[config.mk]
export PLATFORM = ihp-sg13g2
export DESIGN_NAME = instr_fetch_queue_flat
export DESIGN_NICKNAME = d
export VERILOG_FILES = /design/src/rtl/ifq_pkg.sv /design/src/rtl/ifq_if.sv /design/src/rtl/ifq_fifo.sv /design/src/rtl/instr_fetch_queue.sv /design/src/flat_wrapper.sv
export SDC_FILE = /design/constraint.sdc
export NUM_CORES = 1
export LEC_CHECK = 0
export BUFFER_PORTS_ARGS = -buffer_cell sg13g2_buf_2
export CAP_MARGIN = 20
export CORE_MARGIN = 20
export CORE_UTILIZATION = 45
export CTS_CLUSTER_SIZE = 7
export DETAILED_ROUTE_END_ITERATION = 16
export PLACE_DENSITY = 0.7
export SYNTH_ARGS = -nofsm -noshare
export SYNTH_HDL_FRONTEND = slang
export SYNTH_SLANG_ARGS = --single-unit
[constraint.sdc]
create_clock -name clk -period 1.2 [get_ports clk]
set_input_delay 0.06 -clock clk [delete_from_list [all_inputs] [get_ports clk]]
set_output_delay 0.06 -clock clk [all_outputs]
set_load 0.02 [all_outputs]
[src/rtl/ifq_pkg.sv]
// Shared widths and the {pc, instr} entry type for the instruction fetch queue.
// Optional combinational return bypass is enabled by defining IFQ_BYPASS_EN.
package ifq_pkg;

  localparam int unsigned ADDR_W  = 8;
  localparam int unsigned INSTR_W = 16;
  localparam int unsigned DEPTH   = 4;
  localparam int unsigned PTR_W   = $clog2(DEPTH);
  localparam int unsigned CNT_W   = $clog2(DEPTH + 1);
  localparam int unsigned OCC_W   = CNT_W + 1;

  typedef struct packed {
    logic [ADDR_W-1:0]  pc;
    logic [INSTR_W-1:0] instr;
  } ifq_entry_t;

endpackage

[src/rtl/ifq_if.sv]
// Fetch-side, memory-side and decode-side signals of the instruction fetch queue.
interface ifq_if;
  import ifq_pkg::*;

  logic [ADDR_W-1:0]  pc_i;
  logic               pc_valid_i;
  logic               pc_ready_o;
  logic               flush_i;
  logic [ADDR_W-1:0]  imem_addr_o;
  logic               imem_rd_o;
  logic [INSTR_W-1:0] imem_data_i;
  logic [INSTR_W-1:0] instr_o;
  logic [ADDR_W-1:0]  instr_pc_o;
  logic               instr_valid_o;
  logic               instr_ready_i;
  logic [CNT_W-1:0]   count_o;

  modport slave (
    input  pc_i, pc_valid_i, flush_i, imem_data_i, instr_ready_i,
    output pc_ready_o, imem_addr_o, imem_rd_o, instr_o, instr_pc_o, instr_valid_o, count_o
  );

  modport master (
    output pc_i, pc_valid_i, flush_i, imem_data_i, instr_ready_i,
    input  pc_ready_o, imem_addr_o, imem_rd_o, instr_o, instr_pc_o, instr_valid_o, count_o
  );

endinterface

[src/rtl/ifq_fifo.sv]
// DEPTH-entry FIFO of {pc, instr} pairs with push/pop and a synchronous clear.
module ifq_fifo
  import ifq_pkg::*;
(
  input  logic             clk,
  input  logic             rst_n,
  input  logic             clear,
  input  logic             push,
  input  ifq_entry_t       push_data,
  input  logic             pop,
  output ifq_entry_t       head,
  output logic [CNT_W-1:0] count
);

  ifq_entry_t       mem [DEPTH];
  logic [PTR_W-1:0] wr_ptr;
  logic [PTR_W-1:0] rd_ptr;

  assign head = mem[rd_ptr];

  // Clear only resets occupancy; stale storage is unreachable once count is zero.
  always_ff @(posedge clk) begin
    if (!rst_n) begin
      wr_ptr <= '0;
      rd_ptr <= '0;
      count  <= '0;
      for (int i = 0; i < int'(DEPTH); i++) begin
        mem[i] <= '0;
      end
    end else if (clear) begin
      wr_ptr <= '0;
      rd_ptr <= '0;
      count  <= '0;
    end else begin
      if (push) begin
        mem[wr_ptr] <= push_data;
        wr_ptr      <= wr_ptr + PTR_W'(1);
      end
      if (pop) begin
        rd_ptr <= rd_ptr + PTR_W'(1);
      end
      case ({push, pop})
        2'b10:   count <= count + CNT_W'(1);
        2'b01:   count <= count - CNT_W'(1);
        default: count <= count;
      endcase
    end
  end

endmodule

[src/rtl/instr_fetch_queue.sv]
// Issues fetch PCs to synchronous instruction memory and queues returned {pc, instr} for decode.
// Define IFQ_BYPASS_EN to forward a return straight to decode when the queue is empty.
module instr_fetch_queue
  import ifq_pkg::*;
(
  input  logic clk,
  input  logic rst_n,
  ifq_if.slave bus
);

  logic              inflight;
  logic [ADDR_W-1:0] inflight_pc;
  logic [CNT_W-1:0]  count;
  logic [OCC_W-1:0]  occupancy;
  logic              accept;
  logic              head_valid;
  logic              push;
  logic              pop;
  ifq_entry_t        head;
  ifq_entry_t        wr_entry;

  // In-flight reads reserve a slot so a return always has somewhere to land.
  assign occupancy      = OCC_W'(count) + OCC_W'(inflight);
  assign bus.pc_ready_o = !bus.flush_i && (occupancy < OCC_W'(DEPTH));
  assign accept         = bus.pc_valid_i && bus.pc_ready_o;
  assign bus.imem_rd_o  = accept;
  assign bus.imem_addr_o = bus.pc_i;
  assign bus.count_o    = count;
  assign head_valid     = (count != '0);
  assign wr_entry       = '{pc: inflight_pc, instr: bus.imem_data_i};

`ifdef IFQ_BYPASS_EN
  logic bypass_valid;

  assign bypass_valid      = inflight && !head_valid && !bus.flush_i;
  assign bus.instr_valid_o = head_valid || bypass_valid;
  assign bus.instr_o       = head_valid ? head.instr : bus.imem_data_i;
  assign bus.instr_pc_o    = head_valid ? head.pc    : inflight_pc;
  assign pop               = head_valid && bus.instr_ready_i;
  // A return consumed directly by decode is never written.
  assign push              = inflight && !bus.flush_i && !(bypass_valid && bus.instr_ready_i);
`else
  assign bus.instr_valid_o = head_valid;
  assign bus.instr_o       = head.instr;
  assign bus.instr_pc_o    = head.pc;
  assign pop               = head_valid && bus.instr_ready_i;
  assign push              = inflight && !bus.flush_i;
`endif

  // In-flight read tracking: set on accept, dropped by flush or reset.
  always_ff @(posedge clk) begin
    if (!rst_n) begin
      inflight    <= 1'b0;
      inflight_pc <= '0;
    end else begin
      inflight <= accept;
      if (accept) begin
        inflight_pc <= bus.pc_i;
      end
    end
  end

  ifq_fifo u_fifo (
    .clk       (clk),
    .rst_n     (rst_n),
    .clear     (bus.flush_i),
    .push      (push),
    .push_data (wr_entry),
    .pop       (pop),
    .head      (head),
    .count     (count)
  );

endmodule
[src/flat_wrapper.sv]
// flat-port wrapper written by rule: the top's interface ports become plain ports
module instr_fetch_queue_flat import ifq_pkg::*;
  (clk, rst_n, bus_pc_i, bus_pc_valid_i, bus_flush_i, bus_imem_data_i, bus_instr_ready_i, bus_pc_ready_o, bus_imem_addr_o, bus_imem_rd_o, bus_instr_o, bus_instr_pc_o, bus_instr_valid_o, bus_count_o);
  ifq_if bus_i ();
  input  logic clk;
  input  logic rst_n;
  input wire logic [$bits(bus_i.pc_i)-1:0] bus_pc_i;
  input wire logic [$bits(bus_i.pc_valid_i)-1:0] bus_pc_valid_i;
  input wire logic [$bits(bus_i.flush_i)-1:0] bus_flush_i;
  input wire logic [$bits(bus_i.imem_data_i)-1:0] bus_imem_data_i;
  input wire logic [$bits(bus_i.instr_ready_i)-1:0] bus_instr_ready_i;
  output wire logic [$bits(bus_i.pc_ready_o)-1:0] bus_pc_ready_o;
  output wire logic [$bits(bus_i.imem_addr_o)-1:0] bus_imem_addr_o;
  output wire logic [$bits(bus_i.imem_rd_o)-1:0] bus_imem_rd_o;
  output wire logic [$bits(bus_i.instr_o)-1:0] bus_instr_o;
  output wire logic [$bits(bus_i.instr_pc_o)-1:0] bus_instr_pc_o;
  output wire logic [$bits(bus_i.instr_valid_o)-1:0] bus_instr_valid_o;
  output wire logic [$bits(bus_i.count_o)-1:0] bus_count_o;
  assign bus_i.pc_i = bus_pc_i;
  assign bus_i.pc_valid_i = bus_pc_valid_i;
  assign bus_i.flush_i = bus_flush_i;
  assign bus_i.imem_data_i = bus_imem_data_i;
  assign bus_i.instr_ready_i = bus_instr_ready_i;
  assign bus_pc_ready_o = bus_i.pc_ready_o;
  assign bus_imem_addr_o = bus_i.imem_addr_o;
  assign bus_imem_rd_o = bus_i.imem_rd_o;
  assign bus_instr_o = bus_i.instr_o;
  assign bus_instr_pc_o = bus_i.instr_pc_o;
  assign bus_instr_valid_o = bus_i.instr_valid_o;
  assign bus_count_o = bus_i.count_o;
  instr_fetch_queue u_core (.clk(clk), .rst_n(rst_n), .bus(bus_i));
endmodule
## Word-level counts from Yosys, hierarchy flattened

Memory sizes are Yosys's and may differ from the RTL's. A register that Yosys moved wholly into a read port is not among the register bits.
Cells that the tools add are included.

| cells by class | value |
|---|---|
| add/subtract/negate cells | 5 |
| order comparisons | 1 |
| equal/unequal tests | 2 |
| muxes and demuxes | 11 |
| bitwise gates (word level) | 1 |
| reductions and logical operators | 9 |

Operators by type and width:

| kind | number |
|---|---|
| 24-bit 2-to-1 mux | 1 |
| 24-bit OR reduction | 1 |
| 1-bit 2-to-1 mux | 6 |
| 2-bit 2-to-1 mux | 3 |
| 3-bit case mux with 2 select lines | 1 |
| 2-bit by 1-bit adder with 2-bit output, second input constant | 2 |
| 3-bit by 1-bit adder with 4-bit output | 1 |
| 1-bit logical AND | 4 |
| 4-bit by 3-bit < comparator with 1-bit output, second input constant | 1 |
| 3-bit by 1-bit adder with 3-bit output, second input constant | 1 |
| 3-bit nonzero test | 1 |
| 3-bit by 1-bit subtractor with 3-bit output, second input constant | 1 |
| 2-bit by 1-bit == test with 1-bit output, second input constant | 1 |
| 2-bit == test, second input constant | 1 |
| 2-bit nonzero test | 1 |
| 2-bit OR reduction | 1 |
| 1-bit logical NOT | 1 |
| 1-bit inverter | 1 |

| word-level totals | value |
|---|---|
| flip-flop bits (word level) | 16 |
| memory bits (writable) | 96 |
| input port bits | 29 |
| output and inout bits | 38 |
| logic and storage cells | 35 |
| memories kept | 1 |

Memory list:

| name | depth | width | rd ports | clocked after Yosys merged registers in | write ports | line | text |
|---|---|---|---|---|---|---|---|
| u_core.u_fifo.mem | 4 | 24 | 1 | 1 | 4 | ifq_fifo.sv:15 | `ifq_entry_t mem [DEPTH];` |

## Logic depth before layout (Yosys ltp)

Gate-level depths: netlist of run 1.

| logic depth | value |
|---|---|
| word-level depth | 8 |
| gate-level depth with buffers | 7 |

## Cells and area by module

A second synthesis of run 1 with hierarchy kept.

| unflattened totals | value |
|---|---|
| cell total of the unflattened synthesis | 500 |
| area total of the unflattened synthesis | 10772.1 µm² |

Modules (own cells, without submodules):

| module | instances | cells an instance | area an instance (µm²) | seq. area each (µm²) |
|---|---|---|---|---|
| ifq_fifo | 1 | 448 | 9855.8 | 5143.8 |
| instr_fetch_queue | 1 | 52 | 916.3 | 440.9 |

## Least setup slack after synthesis of run 1

No wires, ideal clock.

| timing path | value |
|---|---|
| kind | flip-flop to flip-flop |
| from | reg u_core.u_fifo.count[1] |
| to | reg u_core.inflight_pc[0] |
| setup time | 0.123 ns |
| data arrival time | 0.909 ns |
| path slack | 0.168 ns |
| stages on the path, launching flop included | 7 |
| buffers on the path | 2 |
| clock period less this slack | 1.032 ns |
| cell sequence | dfrbpq_1 buf_8 and3_2 nor4_2 buf_8 nand2_2 a21oi_2 |

| between the ends | value |
|---|---|
| longest elaborated chain between the ends | 4 |

RTL lines:

| element | line | text |
|---|---|---|
| start, declared | ifq_fifo.sv:12 | `output logic [CNT_W-1:0] count` |
| start signal, assigned | ifq_fifo.sv:43 | `2'b10: count <= count + CNT_W'(1);` |
| start signal, assigned | ifq_fifo.sv:44 | `2'b01: count <= count - CNT_W'(1);` |
| start signal, assigned | ifq_fifo.sv:45 | `default: count <= count;` |
| 3-bit by 1-bit adder with 4-bit output | instr_fetch_queue.sv:23 | `assign occupancy = OCC_W'(count) + OCC_W'(inflight);` |
| 4-bit by 3-bit < comparator with 1-bit output | instr_fetch_queue.sv:24 | `assign bus.pc_ready_o = !bus.flush_i && (occupancy < OCC_W'(DEPTH));` |
| 1-bit logical AND | instr_fetch_queue.sv:24 |  |
| 1-bit logical AND | instr_fetch_queue.sv:25 | `assign accept = bus.pc_valid_i && bus.pc_ready_o;` |
| via bus_imem_rd_o | flat_wrapper.sv:14 | `output wire logic [$bits(bus_i.imem_rd_o)-1:0] bus_imem_rd_o;` |
| end signal, assigned | instr_fetch_queue.sv:58 | `inflight_pc <= bus.pc_i;` |
| end, declared | instr_fetch_queue.sv:12 | `logic [ADDR_W-1:0] inflight_pc;` |

The timed path passes the listed nets, and every way through them passes these cells.
A chain may end at the register's enable or synchronous reset.

==> reports/metrics.cfg, run 1 <==
[run_status]
status = finished, violations left
violations = max-fanout violations

[floorplanning]
nWellTaps = 0
dieArea_sq_um = 36160
num_rows = 39
io_pins = 67
die_height_um = 190.2
coreArea_sq_um = 22080
die_w_um = 190.2
start_util_pct = 45.96

[global_route]
grt_pass1_vias = 4615
grt_max_degree = 17
grt_overflow = 0
grtUsageTotal_pct = 7.244
grt_pass1_wl_um = 30680
antenna_found_initial = 0

[critical_path]
crit_type = reg2out
path_buf_inv = 3
crit_chain = buf_8 > buf_1 > mux4_1 > buf_2
cp_data_arrival_time_ns = 1.11
cpMaxStageDelayCell = mux4_1
end_kind = primary output
cpPeakStageDelay_ns = 0.24
worstPathMaxFanout = 3
cp-start-kind = flop
path_delay_family = buffers and inverters
worstPathRequired_ns = 1.14

[timing]
period_share_pct = 97.09
max_slew_margin_pct = 86.94
hold_viol_final = 0
fmax_mhz = 858.3
fin_ws_ns = 0.03497
whs_ns = 0.04388
setup_viol = 0
drv_slew = 0
fin_setup_tns_ns = 0
drv_fanout = 1
fin_skew_ns = 0.007627
tightest_slew_ns = 0.3275
grt_setup_unrepaired = yes
min_period_ns = 1.165

[synth]
avgSynthCellArea_sq_um = 19.18
ys_seq_area_share_pct = 55.05
synth_top_area_share_pct = 55.05
ys.warnings.count = 1
syn_inst = 529
yosysTopAreaCell = dfrbpq_1
syn_area_sq_um = 10150
ys_ff_latch = 114
synth_cell_types = 35
synthTopCellsByArea = dfrbpq_1 55%, mux4_1 9.0%, nand2_1 7.8%

[clock_tree]
clock_sinks = 114
cts_tree = done
cts_root_buffer = buf_8
clk_pin_slew_ns = 0.02
cts_buffers = 49
htreeDepth = 5
cts_buffer_depth = 3
insertion_delay_ns = 0.36

[finish]
drive_gt1_share_pct = 21.05
fin_util_pct = 61.80
fin_cells = 817
finish.instance_area_sq_um = 13640
nets = 834
diodes = 0
synthToLayoutAreaGrowth_pct = 34.48

[run]
drv_cap = 0

[routing]
vias = 4337
ant_nets = 0
wl_um = 19080
drcViolationCount = 0
drtIter0Drc = 164
vias_per_cell = 5.308
first_pass_iters = 4
wl_per_cell_um = 23.35

[placement]
hpwlAfterDp_um = 13840
place_ws_ns = 0.07321
placed_cell_area_sq_um = 11430
port_buffers = 66
place_inst = 719
place_congestion = 0.5321

[power]
powerDensity_nw_per_um2 = 811.6
p_leak_nw = 635.4
vdd_drop_max_uv = 38000
total_power_mw = 11.07

[hold_path]
hold_class = in2reg

==> placed cells by master, fill, tap and decap left out, drive strengths merged, types with 2 or more instances in the layout <==
master | synthesis | layout
a21oi | 12 | 12
a22oi | 18 | 18
and2 | 3 | 3
buf | 51 | 185
dfrbpq | 114 | 114
dlygate4sd3 | 0 | 27
inv | 45 | 59
mux4 | 24 | 24
nand2 | 117 | 117
nand2b | 10 | 10
nand3 | 25 | 25
nand3b | 3 | 3
nor2 | 9 | 9
nor2b | 2 | 2
nor3 | 3 | 3
nor4 | 2 | 2
o21ai | 78 | 78
tiehi | 1 | 114
xnor2 | 4 | 4
xor2 | 2 | 2
==> synthesized netlist by cell type <==
master,count
nor2b_2,1
buf_2,7
nand2b_1,10
o21ai_1,78
xor2_1,2
buf_1,25
tiehi,1
nor4_2,1
nand3b_1,3
nand2_1,109
and4_1,1
inv_2,1
nor2_1,9
a22oi_1,18
and3_2,1
a221oi_1,1
nor3_1,1
dfrbpq_1,114
buf_4,4
nor3_2,2
a21oi_1,4
inv_1,44
buf_16,4
mux2_1,1
and2_1,3
nand3_1,25
nand2_2,8
nand4_1,1
or3_1,1
nor2b_1,1
buf_8,11
nor4_1,1
mux4_1,24
xnor2_1,4
a21oi_2,8
==> area by class of cell <==
type / instances / area (sq um)
clock inverter: 14 / 76.20
inverter: 45 / 246.8
timing repair buffer: 163 / 1838
sequential: 114 / 5588
clock buffer: 49 / 1504
fill: 1073 / 8433
tie: 114 / 827.4
multi-input combinational: 318 / 3563
==> state kept, by name (all words and copies together) (netlist names), named ones only <==
name	flops
u_core.u_fifo.count	3
u_core.u_fifo.mem	96
u_core.inflight_pc	8
u_core.inflight	1
u_core.u_fifo.wr_ptr	2
u_core.u_fifo.rd_ptr	2
==> worst register-to-register path, stage by stage (launching register included) <==
cell      delay [ns]
dfrbpq_1        0.20
nor2b_2         0.17
nand4_1         0.18
buf_1           0.15
buf_1           0.17
nand3_1         0.08
o21ai_1         0.05
==> logic make-up after synthesis <==
group                  count (synthesis)  share of synthesized area (%)
AO/OA/AOI/OAI                        109                          10.54
buffers and inverters                 96                          9.765
AND/OR/NAND/NOR                      178                          14.52
XOR/XNOR                               6                         0.8584
flip-flops                           114                          55.05
multiplexers                          25                          9.192
other                                  1                        0.07154
==> worst paths after layout <==
path / slack (ns) / start / end / cells past startpoint
max: 0.03 / flop / bus_instr_o[14] / 4
min reg2reg: 0.29 / u_core.u_fifo.mem[3][23] / u_core.u_fifo.mem[3][23] / 2
max reg2reg: 0.07 / u_core.inflight / u_core.u_fifo.mem[2][17] / 6
min: 0.04 / bus_pc_valid_i / u_core.inflight_pc[0] / 6
==> metal layers <==
layer / routed length, um / up-vias / GRT usage [%]
Metal2: 10020 / 1920 / 18.25
Metal5: 0 / - / 0
Metal1: - / 2342 / -
Metal3: 8496 / 75 / 11.50
Metal4: 556 / 0 / 0
==> report_power, final <==
group	switching (mW)	internal [mW]
sequential	0.0173	5.19
clock	1.55	3.98
combinational	0.192	0.153
total	1.76	9.32
==> what timing repair did <==
item,CTS,global route
pin swaps,1,3
gates resized for setup,7,7
endpoints found under the hold margin,78,0
setup buffers,3,5
hold buffers,27,0
setup endpoints to repair,25,29
No activity file was read; power rests on OpenSTA's default activity.
==> inputs of run 2 (changes only) <==
--- a/config.mk
+++ b/config.mk
@@ -5,6 +5,7 @@
 export SDC_FILE = /design/constraint.sdc
 export NUM_CORES = 1
 export LEC_CHECK = 0
+export ABC_AREA = 1
 export BUFFER_PORTS_ARGS = -buffer_cell sg13g2_buf_2
 export CAP_MARGIN = 20
 export CORE_MARGIN = 20
==> constraint.sdc (replaced) <==
create_clock -name clk -period 1.2 [get_ports clk]
set_input_delay 0.06 -clock clk [delete_from_list [all_inputs] [get_ports clk]]
set_output_delay 0.06 -clock clk [all_outputs]
set_load 0.05 [all_outputs]
==> run 2 against run 1 <==
Effect of this change:
- the flow finishes with violations (max-fanout violations, negative setup slack)
- combinational power rose by 30%
- register-to-register slack barely moved
- maximum frequency fell by 4.8%
- critical path depth rose by 1
- synthesized cell count rose by 16%
- sequential share of layout area fell by 2.2 points
- routed wire length rose by 14%
- worst setup slack got worse by 0.059 ns
- global-route usage rose by 1.1 points
- die area fell by 1.4%
- cell area rose by 5.7%
- critical endpoint is now bus_instr_pc_o[1]
- largest power group unchanged
- highest routed layer is now Metal5
==> reports/metrics.cfg, run 2 <==
[critical_path]
cp_data_arrival_time_ns = 1.16
worstPathRequired_ns = 1.14
cpPeakStageDelay_ns = 0.23
path_delay_family = buffers and inverters
cp-start-kind = flop
cpMaxStageDelayCell = dfrbpq_2
worstPathMaxFanout = 8
crit_chain = buf_8 > buf_8 > a21oi_2 > a22oi_1 > buf_8
end_kind = primary output
cp_common_cell = buf_8
crit_type = reg2out
path_buf_inv = 3

[clock_tree]
cts_buffers = 49
insertion_delay_ns = 0.36
cts_buffer_depth = 3
htreeDepth = 5
cts_root_buffer = buf_8
cts_tree = done
clock_sinks = 114
clk_pin_slew_ns = 0.02

[synth]
synth_xor_xnor_area_share_pct = 0
yosysTopAreaCell = dfrbpq_1
synthTopCellsByArea = dfrbpq_1 56%, nand2_1 9.6%, o21ai_1 8.2%
avgSynthCellArea_sq_um = 16.26
synth_top_area_share_pct = 56.02
syn_area_sq_um = 9970
syn_inst = 613
ys_ff_latch = 114
synthTopCellsByCount = 132 x nand2_1, 114 x dfrbpq_1, 90 x o21ai_1, 57 x a21oi_1, 52 x inv_1
ys_seq_area_share_pct = 56.02
synth_ff_type = dfrbpq_1
yosysMostFrequentCell = nand2_1
synth_comb_area_leader = simple AND/OR/NAND/NOR gates
synth_cell_types = 25
synth-simple-area-share_pct = 18.09
ys.warnings.count = 1
synth.mux.area_fraction_pct = 0
synth-compound-area-share_pct = 15.99

[floorplanning]
coreArea_sq_um = 21300
num_rows = 38
io_pins = 67
start_util_pct = 46.80
die_w_um = 188.9
die_height_um = 188.9
nWellTaps = 0
dieArea_sq_um = 35660

[timing]
fmax_mhz = 816.9
grt_setup_unrepaired = yes
hold_viol_final = 0
whs_ns = 0.2510
setup_viol = 4
tightest_slew_ns = 0.2299
period_share_pct = 102.0
min_period_ns = 1.224
drv_slew = 0
max_slew_margin_pct = 90.83
fin_ws_ns = -0.02412
fin_skew_ns = 0.01053
drv_fanout = 1

[routing]
wl_per_cell_um = 24.20
vias_per_cell = 5.392
wl_metal3_um = 8768
first_pass_iters = 4
drcViolationCount = 0
drtIter0Drc = 280
vias = 4864
wl_metal2_um = 12250
ant_nets = 0
dr_wl_metal4_um = 803
wl_um = 21820

[run]
drv_cap = 0

[finish]
area.sequential_sq_um = 5592
diodes = 0
reg_top3 = u_core.u_fifo.mem (96), u_core.inflight_pc (8), u_core.u_fifo.count (3)
multiInputGateArea_sq_um = 3594
largest_reg_flops = 96
largest-register = u_core.u_fifo.mem
nets = 918
fillCellCount = 974
drive_gt1_share_pct = 27.49
layout_commonest_cell = tiehi
synthToLayoutAreaGrowth_pct = 44.62
finish.instance_area_sq_um = 14420
final_cell_mix = 114 x tiehi, 113 x nand2_1, 110 x dfrbpq_1

[hold_path]
hold_class = in2reg

[global_route]
grt_pass1_wl_um = 34390
grt_pass1_vias = 5071
antenna_found_initial = 0
grtUsageTotal_pct = 8.333
grt_max_degree = 17
grt_overflow = 0

[power]
p_leak_nw = 561.7
vdd_drop_max_uv = 7921
powerDensity_nw_per_um2 = 779.6

[placement]
port_buffers = 66
placed_cell_area_sq_um = 11240
hpwlAfterDp_um = 15000
place_congestion = 0.5387

[run_status]
violations = max-fanout violations, negative setup slack
status = finished, violations left

run 2: changes by cell type in the layout (fill, tap and decap cells not counted), sizes merged, moves of 8 or more:
cell    change
a21oi      +45
inv        +14
mux4       -24
nand2      +38
nand2b      -8
nand3      -17
nor2       +28
nor3       +14
o21ai      +12
run 2: report_power, final:
group	internal (mW)	switching, mW	total [mW]
registers	5.21	0.0247	5.23
logic	0.177	0.272	0.449
clock network	3.99	1.57	5.56
total	9.37	1.87	11.2
run 2: cell type report:
type / instances / area share, %
clock buffers: 50 / 10.48
clock inverters: 14 / 0.5285
flip-flops and latches: 114 / 38.78
tie cells: 114 / 5.738
inverters: 59 / 2.517
repair buffers: 157 / 17.03
multi-input cells: 394 / 24.93
run 2: path summary, 6_finish.rpt:
path	startpoint	to	slack [ns]	depth (start not counted)
setup / recovery	flop	bus_instr_pc_o[1]	-0.02	5
hold / removal	bus_imem_data_i[10]	u_core.u_fifo.mem[3][10]	0.25	4
setup reg to reg	u_core.u_fifo.count[0]	u_core.inflight	0.07	6
hold reg to reg	u_core.u_fifo.mem[2][19]	u_core.u_fifo.mem[2][19]	0.29	2
run 2: kinds of logic (layout without fill, tap and decap cells):
family	after synthesis	after routing
other	1	114
AO/OA/AOI/OAI	171	171
flip-flops	114	114
buffers and inverters	104	280
AND/OR/NAND/NOR	223	223
run 2: repair_timing:
item / CTS / global route
pin swaps: 15 / 20
setup buffers: 4 / 0
gates cloned: 0 / 0
hold buffers: 29 / 0
endpoints found under the hold margin: 75 / 0
gates resized for setup: 119 / 47
setup endpoints to repair: 25 / 28
run 2: worst min-delay path: stages:
cell,delay [ns]
dlygate4sd3_1,0.36
buf_2,0.09
nand2_1,0.04
o21ai_1,0.04
run 2: metrics by stage:
step | worst slack [ns] | total power [mW] | utilization (%) | setup TNS [ns] | instances
floorplan | 0.004681 | 5.504 | - | 0 | 726
global placement | 0.1425 | 5.596 | 52.78 | 0 | 805
CTS | -0.04671 | 11.24 | 65.96 | -0.2965 | 902
finish | -0.02412 | 11.24 | 67.68 | -0.04541 | 902
global route | -0.08828 | 11.53 | 67.68 | -1.272 | 902
detailed placement | 0.1072 | 5.606 | 52.78 | 0 | 805
run 2: routing by layer:
layer	part of all wire (%)	track usage [%]
Metal2	56	21.93
Metal3	40	12.35
Metal4	3.7	0.1865
Metal5	0.0092	0
==> inputs of run 3 (changes only) <==
--- a/config.mk
+++ b/config.mk
@@ -10,8 +10,10 @@
 export CAP_MARGIN = 20
 export CORE_MARGIN = 20
 export CORE_UTILIZATION = 45
+export CTS_CLUSTER_DIAMETER = 40
 export CTS_CLUSTER_SIZE = 7
 export DETAILED_ROUTE_END_ITERATION = 16
+export MAX_ROUTING_LAYER = Metal4
 export PLACE_DENSITY = 0.7
 export SYNTH_ARGS = -nofsm -noshare
 export SYNTH_HDL_FRONTEND = slang
==> run 3 against run 2 <==
Effect of this change:
- the flow still finishes with violations (max-fanout violations, negative setup slack)
- register-to-register slack is essentially flat
- first-iteration DRC count decreased by 8.2%
- sequential share of layout area about the same
- via count grew 0.97%
- largest power group unchanged
- highest routed layer is now Metal4
==> reports/metrics.cfg, run 3 (same netlist as run 2, synthesis figures left out) <==
[floorplanning]
num_rows = 38
coreArea_sq_um = 21300
io_pins = 67
nWellTaps = 0
dieArea_sq_um = 35660
die_height_um = 188.9
start_util_pct = 46.80
die_w_um = 188.9

[run_status]
status = finished, violations left
violations = max-fanout violations, negative setup slack

[timing]
fin_setup_tns_ns = -0.02938
hold_viol_final = 0
fin_skew_ns = 0.01108
min_period_ns = 1.220
fin_ws_ns = -0.02015
max_slew_margin_pct = 90.96
drv_slew = 0
fmax_mhz = 819.6
period_share_pct = 101.7
grt_setup_unrepaired = yes
tightest_slew_ns = 0.2268
setup_viol = 3
drv_fanout = 1

[critical_path]
worstPathMaxFanout = 8
path_delay_family = buffers and inverters
path_buf_inv = 3
cp_data_arrival_time_ns = 1.16
worstPathRequired_ns = 1.14
cp-start-kind = flop
cpMaxStageDelayCell = dfrbpq_2
crit_type = reg2out
cp_common_cell = buf_8
crit_chain = buf_8 > buf_8 > a21oi_2 > a22oi_1 > buf_8
end_kind = primary output
cpPeakStageDelay_ns = 0.23

[global_route]
grt_pass1_vias = 5106
grt_use_metal2_pct = 21.94
use_metal3_pct = 12.35
use_metal4_pct = 0.1865
grt_max_degree = 17
top_usage_layer = Metal2
antenna_found_initial = 0
grt_pass1_wl_um = 34500
grt_overflow = 0
grtUsageTotal_pct = 11.57

[power]
vdd_drop_max_uv = 7920
powerDensity_nw_per_um2 = 779.0
total_power_mw = 11.24
p_leak_nw = 561.8

[finish]
nets = 918
final_cell_mix = 114 x tiehi, 113 x nand2_1, 110 x dfrbpq_1
layout_commonest_cell = tiehi
fin_util_pct = 67.71
reg_top3 = u_core.u_fifo.mem (96), u_core.inflight_pc (8), u_core.u_fifo.count (3)
synthToLayoutAreaGrowth_pct = 44.68
largest_reg_flops = 96
diodes = 0
largest-register = u_core.u_fifo.mem
drive_gt1_share_pct = 27.61

[clock_tree]
insertion_delay_ns = 0.36
clock_sinks = 114
htreeDepth = 5
clk_pin_slew_ns = 0.02
cts_buffer_depth = 3
cts_tree = done
cts_buffers = 49
cts_root_buffer = buf_8

[routing]
first_pass_iters = 4
wl_per_cell_um = 24.23
dr_wl_metal4_um = 782
drtIter0Drc = 257
drcViolationCount = 0
vias = 4911
wl_um = 21860
wl_metal2_um = 12220
vias_per_cell = 5.445
ant_nets = 0
wl_metal3_um = 8858

[run]
drv_cap = 0

[hold_path]
hold_class = in2reg

[placement]
place_congestion = 0.6693
hpwlAfterDp_um = 15000
port_buffers = 66

==> run 3: metal layers <==
layer	up-vias	part of all wire [%]
Metal1	2547	-
Metal2	2222	56
Metal3	142	41
Metal4	0	3.6
Metal5	-	0
==> run 3: metrics by stage <==
stage                     instances  hold WS [ns]  cell area, sq um  setup WS (ns)
after floorplan                 726        0.1594             10800       0.004681
after global placement          805        0.2436             11240         0.1425
after detailed placement        805        0.2486             11240         0.1072
after CTS                       902        0.2306             14050       -0.04671
after global routing            902        0.2295             14420       -0.08534
final                           902        0.2500             14420       -0.02015
==> run 3: what timing repair did <==
| item | in CTS | in global routing |
|---|---|---|
| setup buffers | 4 | 0 |
| pin swaps | 15 | 20 |
| endpoints found under the setup margin | 25 | 28 |
| hold buffers | 29 | 0 |
| gates cloned | 0 | 0 |
| resized for setup | 119 | 48 |
| endpoints found under the hold margin | 75 | 0 |
==> run 3: area by class of cell <==
cell class,count,area [sq um]
fillers,972,6880
flip-flops and latches,114,5592
multi-input cells,394,3600
repair buffers,157,2455
clock buffers,50,1511
tie cells,114,827.4
inverters,59,362.9
clock inverters,14,76.20
==> run 3: path summary, 6_finish.rpt <==
kind         slack (ns)  depth (start not counted)                       end                startpoint
max               -0.02                          5         bus_instr_pc_o[1]                      flop
min                0.25                          4  u_core.u_fifo.mem[3][10]       bus_imem_data_i[10]
max reg2reg        0.07                          6           u_core.inflight    u_core.u_fifo.count[0]
min reg2reg        0.29                          2  u_core.u_fifo.mem[2][19]  u_core.u_fifo.mem[2][19]
==> run 3: where the power goes <==
part | switching [mW] | internal, mW | total, mW
clock | 1.57 | 3.99 | 5.55
combinational | 0.272 | 0.177 | 0.449
sequential | 0.0246 | 5.21 | 5.23
total | 1.86 | 9.37 | 11.2
==> run 3: tightest hold or removal path: cells and delay by family <==
| family | cells | cell delay [ns] |
|---|---|---|
| buffers and inverters | 2 | 0.45 |
| and+or+nand+nor | 1 | 0.04 |
| AOI/OAI and AO/OA | 1 | 0.04 |
